--- config.mk ---
export PLATFORM = asap7
export DESIGN_NAME = tdm_mux8
export DESIGN_NICKNAME = d
export VERILOG_FILES = /design/src/rtl/tdm_mux8_pkg.sv /design/src/rtl/tdm_mux8_rr_pick8.sv /design/src/rtl/tdm_mux8.sv
export SDC_FILE = /design/constraint.sdc
export NUM_CORES = 1
export LEC_CHECK = 0
export BUFFER_PORTS_ARGS = -buffer_cell BUFx2_ASAP7_75t_R
export CAP_MARGIN = 20
export CORE_UTILIZATION = 30
export CORNER = BC
export DETAILED_ROUTE_END_ITERATION = 8
export GPL_ROUTABILITY_DRIVEN = 1
export GPL_TIMING_DRIVEN = 0
export PLACE_DENSITY = 0.55
export SYNTH_ARGS = -nofsm -noshare
export SYNTH_HDL_FRONTEND = slang
export SYNTH_SLANG_ARGS = --single-unit
--- constraint.sdc ---
# times in ps, capacitances in fF
create_clock -name clk -period 330 [get_ports clk]
set_input_delay 49.5 -clock clk [delete_from_list [all_inputs] [get_ports clk]]
set_output_delay 49.5 -clock clk [all_outputs]
set_load 5 [all_outputs]
--- src/rtl/tdm_mux8_pkg.sv ---
// tdm_mux8_pkg: shared constants and the lane-select type used by the
// 8-lane TDM mux and its matching demux.
//   N_LANES    : number of multiplexed lanes (8)
//   SEL_W      : width of a lane index (3)
//   lane_sel_t : lane index type carried alongside each word
package tdm_mux8_pkg;
    localparam int N_LANES = 8;
    localparam int SEL_W   = 3;

    typedef logic [SEL_W-1:0] lane_sel_t;

    // True for the highest-numbered lane; marks the end of a full rotation.
    function automatic logic is_last_lane(lane_sel_t sel);
        return sel == lane_sel_t'(N_LANES - 1);
    endfunction
endpackage

--- src/rtl/tdm_mux8_rr_pick8.sv ---
// rr_pick8: combinational rotate-priority picker.
//   vld[7:0] : per-lane request
//   ptr[2:0] : lane with highest priority this cycle
//   g[2:0]   : first requesting lane in order ptr, ptr+1, ... (mod 8)
//   any      : at least one lane is requesting (g is meaningless otherwise)
module rr_pick8
    import tdm_mux8_pkg::*;
(
    input  logic [N_LANES-1:0] vld,
    input  lane_sel_t          ptr,
    output lane_sel_t          g,
    output logic               any
);
    lane_sel_t idx;
    logic      found;

    always_comb begin
        g     = '0;
        idx   = '0;
        found = 1'b0;
        // Walk lanes starting at ptr; 3-bit add wraps naturally.
        for (int j = 0; j < N_LANES; j++) begin
            idx = ptr + lane_sel_t'(j);
            if (!found && vld[idx]) begin
                g     = idx;
                found = 1'b1;
            end
        end
    end

    assign any = |vld;
endmodule

--- src/rtl/tdm_mux8.sv ---
// tdm_mux8: 8-to-1 time-division multiplexer with round-robin arbitration
// and a single registered output stage (valid/ready).
//   clk, rst : clock, async active-high reset
//   i        : lane data, lane k at i[k*WIDTH +: WIDTH]
//   vld/rdy  : per-lane handshake; rdy is one-hot or zero, combinational
//   y, s     : registered output word and its lane index
//   y_vld    : registered output valid; y_rdy downstream ready
//   y_last   : registered, set when y came from lane 7
module tdm_mux8
    import tdm_mux8_pkg::*;
#(
    parameter int WIDTH = 8
) (
    input  logic                     clk,
    input  logic                     rst,
    input  logic [N_LANES*WIDTH-1:0] i,
    input  logic [N_LANES-1:0]       vld,
    output logic [N_LANES-1:0]       rdy,
    output logic [WIDTH-1:0]         y,
    output logic [SEL_W-1:0]         s,
    output logic                     y_vld,
    input  logic                     y_rdy,
    output logic                     y_last
);
    lane_sel_t        ptr;
    lane_sel_t        g;
    logic             any;
    logic             load;
    logic [WIDTH-1:0] lane_data;

    rr_pick8 u_pick (
        .vld (vld),
        .ptr (ptr),
        .g   (g),
        .any (any)
    );

    // Stage accepts when empty or draining this edge, so it can refill
    // back-to-back at one word per cycle.
    assign load = (~y_vld | y_rdy) & any & ~rst;
    assign rdy  = load ? (N_LANES'(1) << g) : '0;

    always_comb begin
        lane_data = '0;
        for (int k = 0; k < N_LANES; k++) begin
            if (g == lane_sel_t'(k)) lane_data = i[k*WIDTH +: WIDTH];
        end
    end

    always_ff @(posedge clk or posedge rst) begin
        if (rst) begin
            y      <= '0;
            s      <= '0;
            y_vld  <= 1'b0;
            y_last <= 1'b0;
            ptr    <= '0;
        end else if (load) begin
            y      <= lane_data;
            s      <= g;
            y_last <= is_last_lane(g);
            y_vld  <= 1'b1;
            ptr    <= g + lane_sel_t'(1);
        end else if (y_vld && y_rdy) begin
            // Drained with nothing to refill: word fields and ptr hold.
            y_vld  <= 1'b0;
        end
    end
endmodule

==> impl_metrics.tcl, run 1 <==
set metrics [dict create \
    fin_tns_setup_ps -851 \
    violations "negative setup slack" \
    post-route-period-util_pct 122 \
    async_reset_ff_share_pct 100 \
    cts_buffers 3 \
    cp_slowest_cell "DFFASRHQNx1" \
    min_period_ps 401 \
    ios 96 \
    netlist.top_cell.by_area "DFFASRHQNx1" \
    critical_path.startpoint "ptr[1]$_DFFE_PP0P_" \
    cts_num_sinks 16 \
    drv_slew 0 \
    place_hpwl_microns 893 \
    vias 3864 \
    r2r_cells 17 \
    netlist_area_sq_um 36.0 \
    tritoncts "done" \
    die-height_microns 13.0 \
    synth_area_per_cell_sq_um 0.119 \
    hold_violations 0 \
    synthDistinctLibCells 41 \
    max-slew-margin-rel_pct 64.7 \
    die_area_sq_um 168 \
    synthFlopType "DFFASRHQNx1" \
    start_util_pct 30.5 \
    ys_warn_count 1 \
    insertion_delay_ps 38 \
    status "finished with violations" \
    rows 40 \
    cts-root-buf "BUFx4" \
    max_freq_mhz 2490 \
    wirelength_mm 1.21 \
    rsz0062_at_grt "yes" \
    setup_viol 18 \
    viasPerCell 7.12 \
    cts_max_level 1 \
    netlist_instances 303 \
    gr-usage-all-layers_pct 8.43 \
    clkTransAtPathRegs_ps 15 \
    synthToLayoutAreaGrowth_pct 48.4 \
    crit_family "simple AND/OR/NAND/NOR gates" \
    drc 0 \
    setup_slack_ps -71.4 \
    maxCapViolCount 0 \
    timing.critical_path.buf_inv 5 \
    holdPathEnd "y_vld$_DFFE_PP0P_" \
    r2r_setup_slack_ps -40 \
    coreArea_sq_um 118 \
    hold_depth 3 \
    portBuffers 95 \
    ys_ff_latch 16 \
    cp-end-kind "primary output" \
    clk_path_buf_depth 2 \
    grt_overflow 0 \
    worstHoldStart "y_rdy" \
    synth_top_area_share_pct 16.9 \
    cp-start-kind "flop" \
    n_antenna_cell 0 \
    drt_iter0_drc 82 \
    gp_congestion 0.548 \
    routedWlPerCell_microns 2.23 \
    clock_skew_ps 0.596 \
    drive_gt1_share_pct 59.6 \
    nets 539 \
    grt_max_degree 19 \
    grt_pass1_wl_mm 1.80 \
    ys_top_cells_by_area "DFFASRHQNx1 17%, AND3x1 6.6%, AND4x1 6.5%" \
    reg2reg_to "y[2]$_DFFE_PP0P_" \
    antenna_left 0 \
    crit_chain "BUFx6f > BUFx12f > NAND2x2 > OA211x2 > OR3x1 > AND4x2 > BUFx3 > AND4x1 > OR4x2 > OR2x6 > BUFx12f > AND3x4 > AND2x4 > BUFx6f" \
    tightest_slew_ps 113 \
    grt_pass1_vias 3625 \
    worstPathArrival_ps 352 \
    hold_class "in2reg" \
    seq_area_frac_synth_pct 16.9 \
    critical_path.max_stage_delay_ps 49 \
    cp.required_ps 281 \
    die_w_microns 13.0 \
    path_max_fanout 6 \
    fillers 637 \
    crit_type "reg2out" \
    first_pass_iters 3 \
    r2r_start "ptr[1]$_DFFE_PP0P_" \
]
worst reg2reg max path, stage by stage (launching register included):
cell and delay (ps):
DFFASRHQNx1 49, BUFx6f 19, BUFx12f 18, NAND2x2 7, OA211x2 28, OR3x1 25, AND4x2 20, BUFx3 15
AND4x1 11, OR4x2 35, BUFx6f 16, NOR2x2 11, BUFx3 18, BUFx6f 14, BUFx6f 14, AND2x4 13
AO221x1 22, OA31x2 22
worst max-delay path by stage:
stage                     slack, ps  cells after the start      to
after floorplan                 -22                     11  rdy[7]
after global placement          -59                     12  rdy[7]
after detailed placement        -59                     12  rdy[7]
after CTS                       -70                     15  rdy[4]
after global routing            -81                     15  rdy[4]
final                           -71                     14  rdy[3]
cells in the final DEF, fill, tap and decap left out, drive strengths merged:
cell       instances
AOI221             2
OR2               12
OA22               1
OA211             18
INV               26
OR3               19
AOI21              8
NAND2             15
OA31               9
OAI21              1
XNOR2              6
NOR2               7
AND2              26
AOI22              6
OA21              15
OR4                8
AND3              27
XOR2               2
OR5                1
BUF              165
AND4              24
DFFASRHQN         16
AO221              8
AO222              1
AO211              1
NOR3               3
AO21              14
AO32               4
TIEHI             16
AO31               2
cells in the mapped netlist, types with 2 or more instances:
| cell type | count |
|---|---|
| AO32x1 | 4 |
| OA21x2 | 15 |
| AOI21x1 | 8 |
| DFFASRHQNx1 | 16 |
| OR3x2 | 3 |
| BUFx4f | 2 |
| XOR2x2 | 2 |
| AOI22x1 | 6 |
| AO31x2 | 2 |
| OA31x2 | 9 |
| XNOR2x2 | 3 |
| BUFx3 | 4 |
| OR2x2 | 10 |
| OA211x2 | 18 |
| AO221x1 | 8 |
| AND2x2 | 25 |
| NOR2x1 | 6 |
| INVx1 | 25 |
| NAND2x1 | 14 |
| AOI221x1 | 2 |
| OR4x1 | 8 |
| AND4x1 | 23 |
| OR3x1 | 16 |
| BUFx2 | 8 |
| OR2x6 | 2 |
| NOR3x1 | 3 |
| AO21x1 | 14 |
| XNOR2x1 | 3 |
| BUFx6f | 6 |
| AND3x1 | 27 |
final cells by class:
cell class / count / area, sq um / area share (%)
Buffer: 19 / 2.55 / 4.78
Clock buffer: 4 / 0.481 / 0.901
Inverter: 26 / 1.15 / 2.16
Multi-Input combinational cell: 240 / 27.9 / 52.3
Sequential cell: 16 / 6.07 / 11.4
Tap cell: 80 / 2.33 / 4.37
Tie cell: 16 / 0.700 / 1.31
Timing Repair Buffer: 142 / 12.2 / 22.9
through the flow:
step / hold slack (ps) / util (%) / worst slack [ps] / cells / instance area, sq um
2_1_floorplan: 54.5 / - / -21.7 / 318 / 37.5
6_report: 29.9 / 45.3 / -71.4 / 543 / 53.4
5_1_grt: 30.1 / 45.3 / -80.5 / 543 / 53.4
3_5_place_dp: 48.1 / 39.7 / -58.6 / 493 / 46.7
3_3_place_gp: 48.1 / 39.7 / -58.7 / 493 / 46.7
4_1_cts: 29.4 / 44.8 / -70.0 / 537 / 52.7
state kept, by name, summed over array words and instances (netlist names):
name and flops:
y_vld 1, ptr 3, y 8, s 3
y_last 1
metal layers:
metal | vias to the layer above | GRT usage [%] | wire length [microns]
M5 | 0 | 2.64 | 55
M7 | - | 0 | 0
M3 | 270 | 17.8 | 601
M6 | 0 | 0 | 0
M2 | 2092 | 18.9 | 438
M1 | 1435 | - | -
M4 | 67 | 1.48 | 114
kinds of logic (layout without fill, tap and decap cells):
logic type	after synthesis	after routing	share of synthesized area, %
simple gates	142	142	37.6
xor+xnor	8	8	3.69
buf+inv	46	191	8.87
compound gates	90	90	32.8
flops	16	16	16.9
other cells	1	16	0.122
what timing repair did:
action	CTS	global route
pin swaps	42	14
hold buffers	0	0
gates resized for setup	52	3
gates cloned	3	0
endpoints found under the hold margin	0	0
setup endpoints to repair	19	18
setup buffers	38	6
Power of run 1 is not shown: default switching activity piles up to over one toggle a cycle in this logic, so the estimate is an artifact.
==> run 2: changes to the inputs <==
--- a/config.mk
+++ b/config.mk
@@ -7,6 +7,7 @@
 export LEC_CHECK = 0
 export BUFFER_PORTS_ARGS = -buffer_cell BUFx2_ASAP7_75t_R
 export CAP_MARGIN = 20
+export CORE_ASPECT_RATIO = 0.9
 export CORE_UTILIZATION = 30
 export CORNER = BC
 export DETAILED_ROUTE_END_ITERATION = 8
==> run 2 against run 1 <==
  * The run still ends with negative setup slack unresolved
  * First-iteration DRC count up 7.3%
  * Hold slack better by 0.26 ps
  * Critical path depth down 1
  * Core utilization about the same
  * Cell area up 0.19%
  * Count of clock-buffer cells in the layout unchanged
  * Via count down 1.7%
  * Die area about the same
  * Global-route usage down 0.19 points
  * Flip-flop and latch count unchanged
  * Critical path type unchanged
  * Highest routed layer unchanged
==> impl_metrics.tcl, run 2 (synthesized netlist as in run 1, its figures left out) <==
set metrics [dict create \
    status "finished with violations" \
    violations "negative setup slack" \
    setup_slack_ps -78.4 \
    die_area_sq_um 168 \
    wirelength_mm 1.19 \
    rows 38 \
    ios 96 \
    rsz0062_at_grt "yes" \
    path_max_fanout 7 \
    cp-end-kind "primary output" \
    reg2reg_to "y[3]$_DFFE_PP0P_" \
    insertion_delay_ps 38 \
    grt_overflow 0 \
    hold_violations 0 \
    final_area_sq_um 53.5 \
    final_common_cell "BUFx2" \
    r2r_start "ptr[1]$_DFFE_PP0P_" \
    vias 3800 \
    largest_reg_flops 8 \
    fin_util_pct 45.3 \
    tritoncts "done" \
    viasPerCell 7.01 \
    crit_type "reg2out" \
    cp-start-kind "flop" \
    r2r_setup_slack_ps -40 \
    max-slew-margin-rel_pct 65.0 \
    gp_congestion 0.565 \
    clk_path_buf_depth 2 \
    regMostFlops "y" \
    synthToLayoutAreaGrowth_pct 48.7 \
    routedWlPerCell_microns 2.20 \
    holdPathEnd "y_vld$_DFFE_PP0P_" \
    coreArea_sq_um 118 \
    setup_viol 18 \
    fin_tns_setup_ps -875 \
    drc 0 \
    drt_iter0_drc 88 \
    die_w_microns 13.5 \
    hold_buffers 0 \
    min_period_ps 408 \
    antenna_left 0 \
    drv_slew 0 \
    critical_path.startpoint "ptr[1]$_DFFE_PP0P_" \
    start_util_pct 30.5 \
    cts_max_level 1 \
    nets 542 \
    cts_num_sinks 16 \
    cp.required_ps 281 \
    max_freq_mhz 2450 \
    n_antenna_cell 0 \
    worstPathArrival_ps 359 \
    drive_gt1_share_pct 59.4 \
    first_pass_iters 2 \
    clkTransAtPathRegs_ps 15 \
    top_regs "y (8), ptr (3), s (3)" \
    die-height_microns 12.4 \
    grt_max_degree 19 \
    hold_class "in2reg" \
    hold_depth 3 \
    layout_common_cells "91 x BUFx2, 43 x BUFx3, 24 x INVx1" \
    portBuffers 95 \
    r2r_cells 15 \
    clock_skew_ps 0.737 \
    place_hpwl_microns 904 \
    grt_pass1_wl_mm 1.74 \
    cts_buffers 3 \
    worstHoldStart "y_rdy" \
    gr-usage-all-layers_pct 8.24 \
    grt_pass1_vias 3567 \
    post-route-period-util_pct 124 \
    cts-root-buf "BUFx4" \
    dpl_cell_area_sq_um 46.6 \
    tightest_slew_ps 112 \
    maxCapViolCount 0 \
]
[run 2: cell count changes in the layout (fill, tap and decap cells not counted), sizes merged]
cell | previous run | this run
BUF | 165 | 167
OA211 | 18 | 19
[run 2: worst max path at each step]
stage	slack, ps	cells after the start	endpoint
after floorplan	-22	11	rdy[7]
after global placement	-61	12	rdy[7]
after CTS	-70	13	rdy[3]
after global routing	-84	13	rdy[3]
final	-78	13	rdy[3]
after detailed placement	-61	12	rdy[7]
[run 2: through the flow]
step                cells  hold WS (ps)  worst slack (ps)
floorplan             318          54.5             -21.7
finish                542          30.2             -78.4
global route          542          30.7             -84.2
global placement      489          48.2             -61.3
detailed placement    489          48.5             -61.2
CTS                   527          29.8             -69.9
[run 2: critical path: stages (launching register included)]
cell         delay (ps)
DFFASRHQNx1          44
BUFx6f               18
BUFx12f              16
BUFx6f               13
OA211x2              24
OR3x2                26
OA211x2              35
AND4x1               17
OR4x2                39
OR2x6                26
BUFx12f              14
AND3x1               13
AND2x4               14
BUFx6f               13
[run 2: area by class of cell]
cell class	instances	area [sq um]
Fill cell	639	64.5
Multi-Input combinational cell	241	27.7
Timing Repair Buffer	144	12.4
Sequential cell	16	6.07
Buffer	19	2.73
Tap cell	76	2.22
Inverter	26	1.17
Tie cell	16	0.700
Clock buffer	4	0.481
[run 2: per-layer routing]
layer | wire length [microns] | vias up | GRT usage, %
M2 | 483 | 2043 | 19.6
M1 | - | 1442 | -
M5 | 52 | 0 | 1.95
M6 | 0 | 0 | 0
M3 | 553 | 256 | 16.9
M7 | 0 | - | 0
M4 | 104 | 59 | 1.51
[run 2: what timing repair did]
item,CTS,global route
resized for setup,33,23
setup buffers,33,18
pin swaps,27,24
cloned,2,0
endpoints found under the setup margin,19,18
Power of run 2 is left out for the same reason.
==> run 3: changes to the inputs <==
--- a/config.mk
+++ b/config.mk
@@ -14,6 +14,7 @@
 export GPL_ROUTABILITY_DRIVEN = 1
 export GPL_TIMING_DRIVEN = 0
 export PLACE_DENSITY = 0.55
+export SETUP_SLACK_MARGIN = 10.0
 export SYNTH_ARGS = -nofsm -noshare
 export SYNTH_HDL_FRONTEND = slang
 export SYNTH_SLANG_ARGS = --single-unit
==> run 3 against run 2 <==
  * Register-to-register slack improved by 6 ps
  * The flow still finishes with violations (negative setup slack)
  * Global-route usage about the same
  * Clock skew increased by 0.57 ps
  * Worst setup slack improved by 3.4 ps
  * First-iteration DRC count is 42% lower
  * Flip-flop and latch count did not move
  * Sequential share of layout area unchanged
  * Core utilization did not move
==> impl_metrics.tcl, run 3 (synthesized netlist as in run 1, its figures left out) <==
set metrics [dict create \
    status "finished with violations" \
    violations "negative setup slack" \
    hold_class "in2reg" \
    hold_violations 0 \
    cp_slowest_cell "DFFASRHQNx1" \
    maxCapViolCount 0 \
    cp.required_ps 281 \
    regMostFlops "y" \
    die-height_microns 12.4 \
    crit_type "reg2out" \
    drt_iter0_drc 51 \
    vias 3810 \
    n_antenna_cell 0 \
    grt_overflow 0 \
    insertion_delay_ps 38 \
    tightest_slew_ps 111 \
    portBuffers 95 \
    fin_util_pct 45.3 \
    top_regs "y (8), ptr (3), s (3)" \
    cts_buffers 3 \
    first_pass_iters 3 \
    clk_path_buf_depth 2 \
    place_hpwl_microns 892 \
    clock_skew_ps 1.31 \
    hold_ws_ps 30.0 \
    viasPerCell 7.04 \
    hold_buffers 0 \
    worstPathArrival_ps 355 \
    drive_gt1_share_pct 59.8 \
    coreArea_sq_um 118 \
    setup_viol 18 \
    max-slew-margin-rel_pct 65.3 \
    clkTransAtPathRegs_ps 15 \
    ios 96 \
    wirelength_mm 1.18 \
    critical_path.max_stage_delay_ps 50 \
    rsz0062_at_grt "yes" \
    rows 38 \
    routedWlPerCell_microns 2.18 \
    drc 0 \
    largest_reg_flops 8 \
    final_common_cell "BUFx2" \
    start_util_pct 30.5 \
    cts_max_level 1 \
    setup_slack_ps -75.0 \
    synthToLayoutAreaGrowth_pct 48.7 \
    crit_chain "BUFx6f > BUFx12f > NAND2x2 > OA211x2 > OR3x2 > AND4x2 > BUFx3 > AND4x1 > OR4x2 > OR2x6 > BUFx12f > AND3x1 > AND2x4 > BUFx6f" \
    drv_slew 0 \
    layout_common_cells "92 x BUFx2, 37 x BUFx3, 27 x BUFx6f, 25 x INVx1" \
    post-route-period-util_pct 123 \
    grt_pass1_wl_mm 1.75 \
    path_max_fanout 6 \
    cp-start-kind "flop" \
    nets 541 \
    grt_pass1_vias 3613 \
    antenna_left 0 \
    cts-root-buf "BUFx4" \
    max_freq_mhz 2470 \
    gr-usage-all-layers_pct 8.22 \
    cts_num_sinks 16 \
    cp-end-kind "primary output" \
    die_w_microns 13.5 \
    min_period_ps 405 \
    grt_max_degree 19 \
    tritoncts "done" \
    gp_congestion 0.562 \
    die_area_sq_um 168 \
]
run 3: cell types whose count changed in the layout (fill, tap and decap cells not counted), sizes merged:
cell,change
OA211,-1
run 3: area by class of cell:
cell class,count,area (sq um)
fillers,617,64.5
multi-input cells,240,27.9
repair buffers,143,12.2
flip-flops and latches,16,6.07
plain buffers,20,2.76
well taps,76,2.22
inverters,26,1.15
tie cells,16,0.700
clock buffers,4,0.481
run 3: routing by layer:
layer / wire (microns) / up-vias / global-route usage [%]
M2: 455 / 2032 / 19.1
M7: 0 / - / 0
M3: 559 / 277 / 17.1
M4: 122 / 61 / 1.78
M6: 0 / 0 / 0
M1: - / 1440 / -
M5: 44 / 0 / 1.78
run 3: per-stage QoR:
stage	cells	setup TNS [ps]	worst slack [ps]	instance area (sq um)
after global placement	489	-740	-60.5	46.6
after detailed placement	489	-718	-59.4	46.6
after floorplan	318	-159	-21.7	37.5
after CTS	526	-722	-70.8	51.5
final	541	-796	-75.0	53.5
after global routing	541	-915	-82.3	53.5
run 3: worst paths after layout:
path | endpoint | start | cells after the start | slack (ps)
setup / recovery | rdy[3] | ptr[1]$_DFFE_PP0P_ | 14 | -75
hold / removal | y_vld$_DFFE_PP0P_ | y_rdy | 3 | 30
setup reg to reg | y[4]$_DFFE_PP0P_ | ptr[1]$_DFFE_PP0P_ | 15 | -34
hold reg to reg | s[0]$_DFFE_PP0P_ | s[0]$_DFFE_PP0P_ | 2 | 48
max in group asynchronous | y[4]$_DFFE_PP0P_ | rst | 2 | 275
min in group asynchronous | y_vld$_DFFE_PP0P_ | rst | 2 | 37
run 3: critical path, delay by kind of cell (launching register included):
family / cells / cell delay [ps]
flops: 1 / 50
simple gates: 8 / 153
compound gates: 1 / 31
buf+inv: 5 / 77
run 3: timing repair:
action,in CTS,in global routing
setup endpoints to repair,19,19
gates cloned,2,1
setup buffers,31,16
resized for setup,40,20
pin swaps,26,19
Power of run 3 is left out for the same reason.
